File: src/rtl/pix_stream_pkg.sv
// Shared types for the raster pixel-stream transmitter: pixel width,
// FSM state encoding and the beat record carried through the prefetch buffer.
package pix_stream_pkg;

  localparam int PIX_W  = 8;
  localparam int BEAT_W = PIX_W + 3;

  typedef logic [PIX_W-1:0] pix_t;

  typedef enum logic [1:0] {
    IDLE,
    ACTIVE,
    BLANK,
    DONE
  } tx_state_t;

  typedef struct packed {
    pix_t pix;
    logic sof;
    logic eol;
    logic eof;
  } beat_t;

endpackage

File: src/rtl/pix_skid_buf.sv
// Two-entry beat FIFO used as the prefetch buffer in front of the stream
// output. The head entry is held stable until it is popped by the consumer.
module pix_skid_buf
  import pix_stream_pkg::*;
(
  input  logic              i_clk,
  input  logic              i_rst_n,
  input  logic              i_push,
  input  logic [BEAT_W-1:0] i_data,
  output logic              o_full,
  output logic [1:0]        o_count,
  output logic              o_valid,
  output logic [BEAT_W-1:0] o_data,
  input  logic              i_ready
);

  logic [BEAT_W-1:0] mem [2];
  logic              wr_ptr;
  logic              rd_ptr;
  logic [1:0]        count;
  logic              pop;
  logic              push_ok;

  assign o_valid = (count != 2'd0);
  assign o_full  = (count == 2'd2);
  assign o_count = count;
  assign pop     = o_valid && i_ready;
  assign push_ok = i_push && (!o_full || pop);
  // Idle output reads as zero so nothing stale shows when no beat is offered
  assign o_data  = o_valid ? mem[rd_ptr] : '0;

  // Storage, pointers and occupancy; push and pop may happen in the same cycle
  always_ff @(posedge i_clk or negedge i_rst_n) begin
    if (!i_rst_n) begin
      for (int i = 0; i < 2; i++) mem[i] <= '0;
      wr_ptr <= 1'b0;
      rd_ptr <= 1'b0;
      count  <= 2'd0;
    end else begin
      if (push_ok) begin
        mem[wr_ptr] <= i_data;
        wr_ptr      <= ~wr_ptr;
      end
      if (pop) rd_ptr <= ~rd_ptr;
      case ({push_ok, pop})
        2'b10:   count <= count + 2'd1;
        2'b01:   count <= count - 2'd1;
        default: count <= count;
      endcase
    end
  end

endmodule

File: src/rtl/pix_stream_tx.sv
// Raster pixel-stream transmitter. Fetches an 8-bit frame from a
// synchronous-read memory in row-major order and emits it as a valid/ready
// stream with sof/eol/eof markers and HBLANK idle cycles between lines.
// Reads run ahead into a 2-entry buffer so memory latency stays hidden.
// Optional build macro PIX_STREAM_TX_TESTPAT_EN adds i_testpat, which replaces
// memory data with an (x+y) mod 256 ramp while keeping timing and markers.
module pix_stream_tx
  import pix_stream_pkg::*;
#(
  parameter int IMG_W  = 256,
  parameter int IMG_H  = 256,
  parameter int HBLANK = 4,
  parameter int AW     = 16
) (
  input  logic          i_clk,
  input  logic          i_rst_n,
  input  logic          i_start,
  input  logic          i_ready,
`ifdef PIX_STREAM_TX_TESTPAT_EN
  input  logic          i_testpat,
`endif
  output logic          o_rd_en,
  output logic [AW-1:0] o_rd_addr,
  input  logic [7:0]    i_rd_data,
  output logic [7:0]    o_pix,
  output logic          o_valid,
  output logic          o_sof,
  output logic          o_eol,
  output logic          o_eof,
  output logic          o_busy,
  output logic          o_done
);

  localparam int XW = (IMG_W > 1) ? $clog2(IMG_W) : 1;
  localparam int YW = (IMG_H > 1) ? $clog2(IMG_H) : 1;
  localparam int BW = (HBLANK > 1) ? $clog2(HBLANK) : 1;

  tx_state_t         state;
  logic [BW-1:0]     blank_cnt;
  logic              tp_q;
  logic              tp_start;
  logic              tp_mode;

  logic [AW-1:0]     rd_addr;
  logic [XW-1:0]     rd_x;
  logic              rd_line_done;
  logic              rd_inflight;
  logic              rd_issue;

  logic [XW-1:0]     ret_x;
  logic [YW-1:0]     ret_y;
  pix_t              tp_pix;
  beat_t             push_beat;
  beat_t             head;
  logic [BEAT_W-1:0] head_bits;
  logic [1:0]        buf_count;
  logic              buf_full;

  logic              beat;
  logic [2:0]        occ;
  logic              room;
  logic              blank_prefetch;
  logic              line_adv;
  logic              frame_end;

`ifdef PIX_STREAM_TX_TESTPAT_EN
  assign tp_start = i_testpat;
`else
  assign tp_start = 1'b0;
`endif

  assign head      = head_bits;
  assign beat      = o_valid && i_ready;
  assign line_adv  = (state == ACTIVE) && beat && head.eol && !head.eof;
  assign frame_end = (state == ACTIVE) && beat && head.eof;

  // A beat leaving this cycle frees a slot, so it counts as credit for a new read
  assign occ  = 3'(buf_count) + 3'(rd_inflight) - 3'(beat);
  assign room = (occ < 3'd2) && (!buf_full || beat);

  // Next line's first two pixels are fetched during the final two blank cycles
  assign blank_prefetch = (blank_cnt >= BW'(HBLANK - 2));

  // Test-pattern choice is taken live on the start cycle, then from the latch
  assign tp_mode   = (state == IDLE) ? tp_start : tp_q;
  assign o_rd_en   = rd_issue && !tp_mode;
  assign o_rd_addr = rd_addr;

  // Decide whether a memory read (real or virtual in test-pattern mode) goes out this cycle
  always_comb begin
    rd_issue = 1'b0;
    case (state)
      IDLE:    rd_issue = i_start;
      ACTIVE:  rd_issue = !rd_line_done && room;
      BLANK:   rd_issue = blank_prefetch && !rd_line_done && room;
      default: rd_issue = 1'b0;
    endcase
  end

  // Frame sequencing: IDLE -> ACTIVE <-> BLANK -> DONE -> IDLE, with registered busy/done
  always_ff @(posedge i_clk or negedge i_rst_n) begin
    if (!i_rst_n) begin
      state     <= IDLE;
      blank_cnt <= '0;
      tp_q      <= 1'b0;
      o_busy    <= 1'b0;
      o_done    <= 1'b0;
    end else begin
      o_done <= 1'b0;
      case (state)
        IDLE: begin
          if (i_start) begin
            state  <= ACTIVE;
            tp_q   <= tp_start;
            o_busy <= 1'b1;
          end
        end
        ACTIVE: begin
          if (frame_end) begin
            state  <= DONE;
            o_busy <= 1'b0;
            o_done <= 1'b1;
          end else if (line_adv) begin
            state     <= BLANK;
            blank_cnt <= '0;
          end
        end
        BLANK: begin
          if (blank_cnt == BW'(HBLANK - 1)) begin
            state <= ACTIVE;
          end else begin
            blank_cnt <= blank_cnt + BW'(1);
          end
        end
        DONE: begin
          state <= IDLE;
        end
        default: state <= IDLE;
      endcase
    end
  end

  // Read-side position: address, column within the line being fetched, line-complete flag
  always_ff @(posedge i_clk or negedge i_rst_n) begin
    if (!i_rst_n) begin
      rd_addr      <= '0;
      rd_x         <= '0;
      rd_line_done <= 1'b0;
      rd_inflight  <= 1'b0;
    end else begin
      rd_inflight <= rd_issue;
      if (state == DONE) begin
        rd_addr      <= '0;
        rd_x         <= '0;
        rd_line_done <= 1'b0;
      end else begin
        if (line_adv) rd_line_done <= 1'b0;
        if (rd_issue) begin
          rd_addr <= rd_addr + AW'(1);
          if (rd_x == XW'(IMG_W - 1)) begin
            rd_x         <= '0;
            rd_line_done <= 1'b1;
          end else begin
            rd_x <= rd_x + XW'(1);
          end
        end
      end
    end
  end

  // Return-side position: tracks which pixel each arriving datum is, for its markers
  always_ff @(posedge i_clk or negedge i_rst_n) begin
    if (!i_rst_n) begin
      ret_x <= '0;
      ret_y <= '0;
    end else if (state == DONE) begin
      ret_x <= '0;
      ret_y <= '0;
    end else if (rd_inflight) begin
      if (ret_x == XW'(IMG_W - 1)) begin
        ret_x <= '0;
        ret_y <= ret_y + YW'(1);
      end else begin
        ret_x <= ret_x + XW'(1);
      end
    end
  end

  assign tp_pix        = PIX_W'(ret_x) + PIX_W'(ret_y);
  assign push_beat.pix = tp_q ? tp_pix : i_rd_data;
  assign push_beat.sof = (ret_x == '0) && (ret_y == '0);
  assign push_beat.eol = (ret_x == XW'(IMG_W - 1));
  assign push_beat.eof = (ret_x == XW'(IMG_W - 1)) && (ret_y == YW'(IMG_H - 1));

  pix_skid_buf u_buf (
    .i_clk   (i_clk),
    .i_rst_n (i_rst_n),
    .i_push  (rd_inflight),
    .i_data  (push_beat),
    .o_full  (buf_full),
    .o_count (buf_count),
    .o_valid (o_valid),
    .o_data  (head_bits),
    .i_ready (i_ready)
  );

  assign o_pix = head.pix;
  assign o_sof = head.sof;
  assign o_eol = head.eol;
  assign o_eof = head.eof;

endmodule

File: config.mk
export PLATFORM = asap7
export DESIGN_NAME = pix_stream_tx
export DESIGN_NICKNAME = d
export VERILOG_FILES = /design/src/rtl/pix_stream_pkg.sv /design/src/rtl/pix_skid_buf.sv /design/src/rtl/pix_stream_tx.sv
export SDC_FILE = /design/constraint.sdc
export NUM_CORES = 1
export LEC_CHECK = 0
export ABC_AREA = 1
export BUFFER_PORTS_ARGS = -buffer_cell BUFx2_ASAP7_75t_R
export CAP_MARGIN = 20
export CORE_MARGIN = 1
export CORE_UTILIZATION = 25
export CORNER = BC
export CTS_CLUSTER_SIZE = 10
export DETAILED_ROUTE_END_ITERATION = 12
export PLACE_DENSITY = 0.4
export SLEW_MARGIN = 30
export SYNTH_ARGS = -nofsm -noshare
export SYNTH_HDL_FRONTEND = slang
export SYNTH_SLANG_ARGS = --single-unit
File: constraint.sdc
# times in ps, capacitances in fF
create_clock -name i_clk -period 218 [get_ports i_clk]
set_clock_uncertainty 20 [all_clocks]
set_input_delay 43.6 -clock i_clk [delete_from_list [all_inputs] [get_ports i_clk]]
set_output_delay 43.6 -clock i_clk [all_outputs]
set_load 5 [all_outputs]
==> out/metrics.yaml, run 1 <==
worstSetupStartpoint: "u_buf.o_count[1]"
crit_path_end_kind: "output port"
clk_pin_slew_ps: 18
regToRegSetupSlack_ps: -18
via_per_inst: 5.67
numCtsBuffers: 9
grt_setup_unrepaired: "true"
synth.avg_cell_area_sq_um: 0.140
worstSetupPathType: "register to output port"
post_drt_wl_per_cell_um: 1.68
yosysSeqAreaShare: 0.438
io_pins: 43
cp.required_ps: 154
r2r_end: "o_rd_addr[14]"
rows: 58
ir_drop_v: 0.0135
overflow: 0
dpl.hpwl_um: 931
powerDensity_mw_per_mm2: 37800
outcome: "complete, but fails checks"
period_minus_slack_ps: 250
violations: "setup timing"
die_area_sq_um: 324
die_w_um: 18.0
grt_pass1_wl_mm: 2.12
cts_root_buffer: "BUFx4"
ant_nets: 0
area_delta_synth_final_pct: 31.2
critPathCapture: "o_eol"
clkLatencyLatePin_ps: 48
setup_tns_ps: -667
finalHoldViolCount: 0
htree_num_levels: 3
cap_violations: 0
drt_pass1_iterations: 2
fp.coreArea_sq_um: 249
cp.arrival_ps: 186
min_path_type: "primary input to register"
cts_tree: "done"
port_buffers: 42
stdcell_count: 778
yosysUniqueCellTypes: 30
drc: 0
maxSlewViolCount: 0
gp_congestion: 0.509
setup_viol: 36
timing.fmax_ghz: 4.00
startpoint_type: "register"
power.leakage_uw: 0.0444
worstMarginPinSlew_ps: 64.3
place.detailed.instances: 721
floorplan.initialDensity: 0.257
wl_m2_um: 557
fin_crit_sh: 1.15
grt_pass1_vias: 4368
fin_nets: 669
drt_iter0_drc: 51
wl_m3_um: 654
rr_startpoint: "state[0]"
die_y_um: 18.0
r2r_cells: 12
wl_m4_um: 60
cts.sinks: 74
synth_cells: 457
fin_ws_ps: -32.0
routed_wl_mm: 1.30
diodes: 0
crit_fanout: 4
drive_above_1_share: 0.344
top_layer_used: "M5"
synth_warnings: 1
synth_seq_cells: 74
grt_start_max_net_pins: 38
syn-cell-area_sq_um: 64.1
dr_total_vias: 4413
grtUsageTotal: 0.0509
clock_path_buffers: 2
max_slew_margin: 0.799
-- area by class of cell --
class | count | area (sq um)
Timing Repair Buffer | 132 | 12.5
Fill cell | 1214 | 165
Multi-Input combinational cell | 304 | 32.0
Clock inverter | 3 | 0.248
Tie cell | 74 | 3.24
Inverter | 62 | 3.06
Sequential cell | 74 | 28.1
Tap cell | 116 | 3.38
Clock buffer | 13 | 1.53
-- kinds of logic after synthesis --
group	count (synthesis)	synth area share
other	1	0.000683
and+or+nand+nor	180	0.274
xor gates and xnor gates	7	0.0175
buffers and inverters	78	0.0751
AOI/OAI and AO/OA	117	0.195
DFF	74	0.438
-- registers in the layout, indices dropped and copies added, names as in the netlist --
name / cells
u_buf.mem: 22
o_rd_addr: 16
rd_x: 8
ret_x: 8
ret_y: 8
blank_cnt: 2
state: 2
u_buf.o_count: 2
o_busy: 1
o_done: 1
rd_inflight: 1
rd_line_done: 1
u_buf.rd_ptr: 1
u_buf.wr_ptr: 1
-- layout by cell type (no fill, tap or decap), types with 6 or more instances in the layout --
master       netlist  final
INVx2              5      7
NAND2x1           54     40
TIEHIx1            1     74
BUFx2              9     49
NOR2x2             6      7
AND3x1            12     12
NAND2x2            6     20
BUFx4              0      9
OR4x1              6      6
AND2x2            16     16
BUFx6f             5     19
AOI21x1           34     34
AO21x1            36     35
OA21x2            13     13
DFFASRHQNx1       74     74
OAI21x1           27     27
NOR2x1            69     68
BUFx3              0     63
XOR2x2             6      6
INVx1             54     50
-- worst max-delay path, stage by stage, from the launching register on --
cell	delay, ps
DFFASRHQNx1	47
BUFx6f	17
NAND2x2	11
BUFx6f	15
OA21x2	18
NAND2x2	7
INVx1	7
BUFx3	16
-- Yosys cell counts --
library cell   n  share of area
INVx3          1         0.0011
NOR2x1        69          0.094
NAND2x2        6          0.014
NOR2x2         6          0.014
AO22x1         3         0.0061
NAND2x1       54          0.074
DFFASRHQNx1   74           0.44
INVx2          5         0.0046
XNOR2x2        1         0.0025
INVx4          2         0.0027
AO21x1        36          0.049
INVx1         54          0.037
AO21x2         2         0.0032
TIEHIx1        1        0.00068
BUFx2          9          0.010
OAI21x1       27          0.049
AND3x1        12          0.016
OA21x2        13          0.021
XOR2x2         6          0.015
OR4x1          6         0.0096
BUFx6f         5          0.011
NAND3x2        2         0.0091
AOI21x1       34          0.062
NAND3x1        4          0.010
OAI22x1        1         0.0023
AND2x2        16          0.022
BUFx12f        2         0.0082
AND4x1         1         0.0016
NOR3x1         4          0.010
AOI22x1        1         0.0023
-- metal layers --
metal	track usage	vias up
M3	0.103	125
M6	0	0
M4	0.0134	25
M2	0.116	2485
M7	0	-
M1	-	1778
M5	0.0159	0
-- stage by stage --
step                utilization  setup slack [ps]  power (uW)  cell area (sq um)  hold WS (ps)
floorplan                     -              4.30        2110               67.2          6.70
global placement          0.307           0.00375        2480               76.7          18.5
detailed placement        0.307            -0.877        2480               76.7          18.5
CTS                       0.329             -34.7        3060               82.0          3.24
global route              0.337             -40.1        3300               84.0          2.59
finish                    0.337             -32.0        3170               84.0          4.93
-- where the power goes --
| group | internal, uW | total [uW] | switching [uW] | leakage [uW] |
|---|---|---|---|---|
| logic | 962 | 2030 | 1070 | 0.0350 |
| clock network | 180 | 375 | 195 | 0.00141 |
| registers | 643 | 766 | 123 | 0.00804 |
| total | 1780 | 3170 | 1390 | 0.0444 |
-- worst min path at each step --
stage,start,to,cells past startpoint
2_1_floorplan,i_rst_n,blank_cnt[0],0
3_3_place_gp,o_busy,o_busy,1
3_5_place_dp,o_busy,o_busy,1
4_1_cts,i_start,state[0],4
5_1_grt,i_start,state[0],4
6_report,i_start,state[0],4
-- timing repair --
| item | CTS | global route |
|---|---|---|
| gates resized for setup | 37 | 29 |
| hold endpoints to repair | 32 | 0 |
| hold buffers | 20 | 0 |
| gates cloned | 0 | 1 |
| endpoints found under the setup margin | 18 | 42 |
| pin swaps | 9 | 17 |
| setup buffers | 11 | 12 |
Power figures use the tool's default switching activity.
==> run 2, diff against run 1 <==
REMOVE_ABC_BUFFERS = 1   (was not set)
==> out/metrics.yaml, run 2 (same netlist as run 1, synthesis figures left out) <==
period_minus_slack_ps: 251  # +1.40 ps
gp_congestion: 0.519  # +1.9%
drt_iter0_drc: 105  # +110%
via_per_inst: 5.67  # about the same
comb_power_share: 0.612  # -0.029
htree_num_levels: 3  # unchanged
use_m2: 0.121  # +0.00504
ant_nets: 0  # unchanged
cts_tree: "done"
cp.arrival_ps: 188  # about the same
crit_slowest_cell: "DFFASRHQNx1"
hold_ws_ps: 5.07  # +0.141 ps
routed_wl_mm: 1.32  # +1.1%
busiest_layer: "M2"
maxSlewViolCount: 0  # unchanged
cp_cell_sequence: "BUFx3 -> BUFx6f -> OAI21x1 -> NAND2x1 -> NAND3x2 -> NAND2x2 -> BUFx6f"
crit_path_end_kind: "output port"
die_y_um: 18.0  # unchanged
dpl.hpwl_um: 975  # +4.8%
startpoint_type: "register"
fin_nets: 665  # -0.60%
clk_pin_slew_ps: 20  # +2 ps
overflow: 0  # unchanged
cap_violations: 0  # unchanged
largest_reg_flops: 22  # unchanged
post_drt_wl_per_cell_um: 1.70  # +1.6%
fin_ws_ps: -33.4  # -1.40 ps
io_pins: 43  # unchanged
grt_pass1_vias: 4144  # -5.1%
seqPwrFrac: 0.256  # +0.015
die_w_um: 18.0  # unchanged
die_area_sq_um: 324  # unchanged
crit_fanout: 2  # -2
worstSetupPathType: "register to output port"
timing.fmax_ghz: 3.98  # -0.56%
area_delta_synth_final_pct: 28.3
outcome: "complete, but fails checks"
grt_setup_unrepaired: "true"
numCtsBuffers: 9  # unchanged
grt_start_max_net_pins: 41  # +7.9%
finalHoldViolCount: 0  # unchanged
grt_pass1_wl_mm: 2.13  # +0.76%
largest_register: "u_buf.mem"
setup_viol: 34  # -5.6%
floorplan.initialDensity: 0.257  # unchanged
powerDensity_mw_per_mm2: 36600  # -3.1%
drive_above_1_share: 0.321  # -0.0237
port_buffers: 42  # unchanged
cp.required_ps: 154  # about the same
p_sw_uw: 1330  # -4.2%
dr_total_vias: 4389  # -0.54%
violations: "setup timing"
diodes: 0  # unchanged
max_slew_margin: 0.649  # -0.150
cts.sinks: 74  # unchanged
clkLatencyLatePin_ps: 49  # about the same
cts_root_buffer: "BUFx4"
grtUsageTotal: 0.0515  # +0.000597
drt_pass1_iterations: 3  # +1
grt_use_m3: 0.100  # -0.00306
intPower_uw: 1680  # -6.0%
setup_tns_ps: -547  # +120 ps
worstMarginPinSlew_ps: 112  # +47.9 ps
drc: 0  # unchanged
switching_share: 0.442  # +0.00459
p_clk_frac: 0.133  # +0.015
final_cell_mix: "74 x DFFASRHQNx1, 74 x TIEHIx1, 69 x NOR2x1, 67 x BUFx3"
fp.coreArea_sq_um: 249  # unchanged
cp_common_cell: "BUFx6f"
power.leakage_uw: 0.0425  # -4.3%
rows: 58  # unchanged
cp_slowest_stage_delay_ps: 45  # -3 ps
ir_drop_v: 0.0135  # +0.22%
min_path_type: "primary input to async pin"
grt_util_m4: 0.0209  # +0.00749
clock_path_buffers: 2  # unchanged
fin_crit_sh: 1.15  # +0.00641
## run 2: cell types whose count changed in the layout (fill, tap and decap cells not counted), moves of 2 or more
| cell | previous run | this run |
|---|---|---|
| BUFx6f | 19 | 13 |
| BUFx12f | 3 | 0 |
| NAND2x2 | 20 | 9 |
| BUFx2 | 49 | 47 |
| NAND2x1 | 40 | 51 |
| BUFx3 | 63 | 67 |
## run 2: what timing repair did
| action | 4_1_cts | 5_1_grt |
|---|---|---|
| pin swaps | 6 | 7 |
| hold endpoints to repair | 38 | 0 |
| setup endpoints to repair | 25 | 46 |
| gates resized for setup | 29 | 5 |
| setup buffers | 7 | 10 |
| hold buffers | 18 | 0 |
## run 2: worst paths after layout
| check | cells after the start | startpoint | slack (ps) | to |
|---|---|---|---|---|
| min in group i_clk | 4 | i_start | 5 | state[0] |
| min | 3 | i_rst_n | 5 | ret_y[1] |
| min reg2reg | 1 | ret_x[7] | 19 | ret_x[7] |
| max reg2reg | 11 | u_buf.o_count[1] | -17 | rd_x[2] |
| max | 7 | u_buf.o_count[1] | -33 | o_rd_en |
| max in group asynchronous | 3 | i_rst_n | 139 | u_buf.mem[16] |
## run 2: per-layer routing
| metal | wire length [um] | vias up |
|---|---|---|
| M7 | 0 | - |
| M1 | - | 1769 |
| M2 | 577 | 2478 |
| M3 | 633 | 120 |
| M4 | 81 | 22 |
| M6 | 0 | 0 |
| M5 | 25 | 0 |
## run 2: final cells by class
cell class                      instances  area [sq um]
Clock buffer                           12          1.56
Multi-Input combinational cell        304          31.3
Tap cell                              116          3.38
Fill cell                            1233           167
Sequential cell                        74          28.1
Clock inverter                          4         0.365
Tie cell                               74          3.24
Inverter                               62          2.97
Timing Repair Buffer                  128          11.3
## run 2: critical path: cells and delay by family, from the launching register on
kind / cells / cell delay, ps
compound gates: 1 / 7
simple gates: 3 / 41
flops: 1 / 45
buf+inv: 3 / 43
## run 2: stage by stage
stage               power [uW]  std cells  cell area [sq um]   util  worst slack [ps]
floorplan                 1980        514               65.3      -             -60.1
global placement          2480        724               76.7  0.307            -0.422
detailed placement        2490        724               76.7  0.307             -3.90
CTS                       3020        765               81.3  0.326             -36.7
global route              3130        774               82.2  0.330             -42.4
finish                    3010        774               82.2  0.330             -33.4
## run 2: power by group through the flow
stage	combinational (uW)	sequential [uW]	clock (uW)
4_1_cts	1840	771	412
3_3_place_gp	1700	783	0
2_1_floorplan	1150	831	0
3_5_place_dp	1700	785	0
6_report	1840	769	400
5_1_grt	1930	778	428
==> run 3, diff against run 2 <==
CTS_BUF_LIST = BUFx4_ASAP7_75t_R BUFx8_ASAP7_75t_R   (was not set)
clock period = 320 ps   (was 218 ps; I/O delays follow)
==> out/metrics.yaml, run 3 (same netlist as run 1, synthesis figures left out) <==
largest_reg_flops: 22  # unchanged
dpl.hpwl_um: 866  # -11%
finalHoldViolCount: 0  # unchanged
crit_fanout: 8  # +6
cts_tree: "done"
timing.fmax_ghz: 3.29
outcome: "finished clean"
p_total_uw: 1750  # -42%
max_slew_margin: 0.556  # -0.0933
worstMarginPinSlew_ps: 142  # +29.9 ps
htree_num_levels: 3  # unchanged
cts_root_buffer: "BUFx4"
port_buffers: 42  # unchanged
maxSlewViolCount: 0  # unchanged
largest_register: "u_buf.mem"
cp.required_ps: 236  # +82 ps
cts_resized: 0  # -100%
die_y_um: 18.0  # unchanged
numCtsBuffers: 9  # unchanged
grtUsageTotal: 0.0468  # -0.00470
overflow: 0  # unchanged
register_area_sq_um: 28.1  # unchanged
gp_congestion: 0.520  # +0.27%
multi_input_area_sq_um: 31.1  # -0.60%
setup_viol: 0  # -100%
area_delta_synth_final_pct: 16.4
drt_iter0_drc: 56  # -47%
crit_path_end_kind: "output port"
clkLatencyLatePin_ps: 48  # about the same
clock_path_buffers: 2  # unchanged
rows: 58  # unchanged
powerDensity_mw_per_mm2: 23400  # -36%
grt_start_max_net_pins: 75  # +83%
power.leakage_uw: 0.0345  # -19%
final_area_sq_um: 74.6  # -9.3%
hold_buffers: 0  # -18
grt_setup_unrepaired: "false"
die_area_sq_um: 324  # unchanged
fin_nets: 592  # -11%
post_drt_wl_per_cell_um: 1.71  # +0.61%
final_cell_mix: "74 x DFFASRHQNx1, 74 x TIEHIx1, 69 x NOR2x1, 54 x INVx1, 54 x NAND2x1"
cap_violations: 0  # unchanged
drt_pass1_iterations: 3  # unchanged
diodes: 0  # unchanged
io_pins: 43  # unchanged
ir_drop_v: 0.00709  # -48%
routed_wl_mm: 1.20  # -8.9%
via_per_inst: 5.77  # +1.7%
dr_total_vias: 4043  # -7.9%
period_minus_slack_ps: 304
drc: 0  # unchanged
fp.coreArea_sq_um: 249  # unchanged
worstSetupPathType: "register to output port"
grt_pass1_wl_mm: 1.94  # -9.2%
fin_crit_sh: 0.950
cp.arrival_ps: 220  # +32 ps
min_path_type: "primary input to register"
clk_pin_slew_ps: 18  # about the same
cts.sinks: 74  # unchanged
grt_pass1_vias: 3859  # -6.9%
ant_nets: 0  # unchanged
fillers: 1214  # -1.5%
startpoint_type: "register"
dpl-instance-area_sq_um: 72.6  # -5.3%
final_util: 0.299  # -0.0306
floorplan.initialDensity: 0.257  # unchanged
setup_tns_ps: 0  # +547 ps
drive_above_1_share: 0.224  # -0.0967
die_w_um: 18.0  # unchanged
==> run 3: path summary, 6_finish.rpt <==
kind                                  startpoint  cells after the start  slack (ps)       endpoint
worst max-delay path            u_buf.o_count[1]                      5          16       o_pix[7]
worst min-delay path                i_rd_data[0]                      2           8  u_buf.mem[14]
worst max register to register       rd_inflight                      9          70   o_rd_addr[8]
worst min register to register            o_busy                      1          19         o_busy
max in group asynchronous                i_rst_n                      2         226  u_buf.mem[21]
min in group asynchronous                i_rst_n                      2          10   o_rd_addr[8]
==> run 3: cell type report <==
class | count | share of cell area
tap | 116 | 0.0454
clock inverter | 6 | 0.00508
inverter | 62 | 0.0389
tie | 74 | 0.0434
timing repair buffer | 55 | 0.0587
sequential | 74 | 0.376
multi-input combinational | 304 | 0.418
clock buffer | 10 | 0.0147
==> run 3: per-stage QoR <==
step           hold slack [ps]  setup WS (ps)  instances
4_1_cts                   5.76           4.29        699
2_1_floorplan             17.2           41.9        514
3_3_place_gp              18.9           54.5        680
6_report                  7.94           16.1        701
3_5_place_dp              18.8           52.3        680
5_1_grt                   3.63           4.46        701
==> run 3: metal layers <==
layer	GRT usage	routed length (um)	vias up
M7	0	0	-
M5	0.00999	26	0
M4	0.0190	63	24
M6	0	0	0
M3	0.0920	577	108
M1	-	-	1623
M2	0.108	533	2288
==> run 3: worst max-delay path, cell delays in order (launching register included) <==
cell	delay (ps)
DFFASRHQNx1	62
NAND2x2	25
INVx1	27
AO21x1	24
AOI21x1	10
BUFx2	21
==> run 3: what timing repair did <==
| action | in CTS | in global routing |
|---|---|---|
| pin swaps | 0 | 0 |
| setup buffers | 3 | 2 |
| setup endpoints to repair | 1 | 1 |
==> run 3: report_power, final <==
group	internal [uW]	switching, uW
Clock	88.2	126
Combinational	386	606
Sequential	439	103
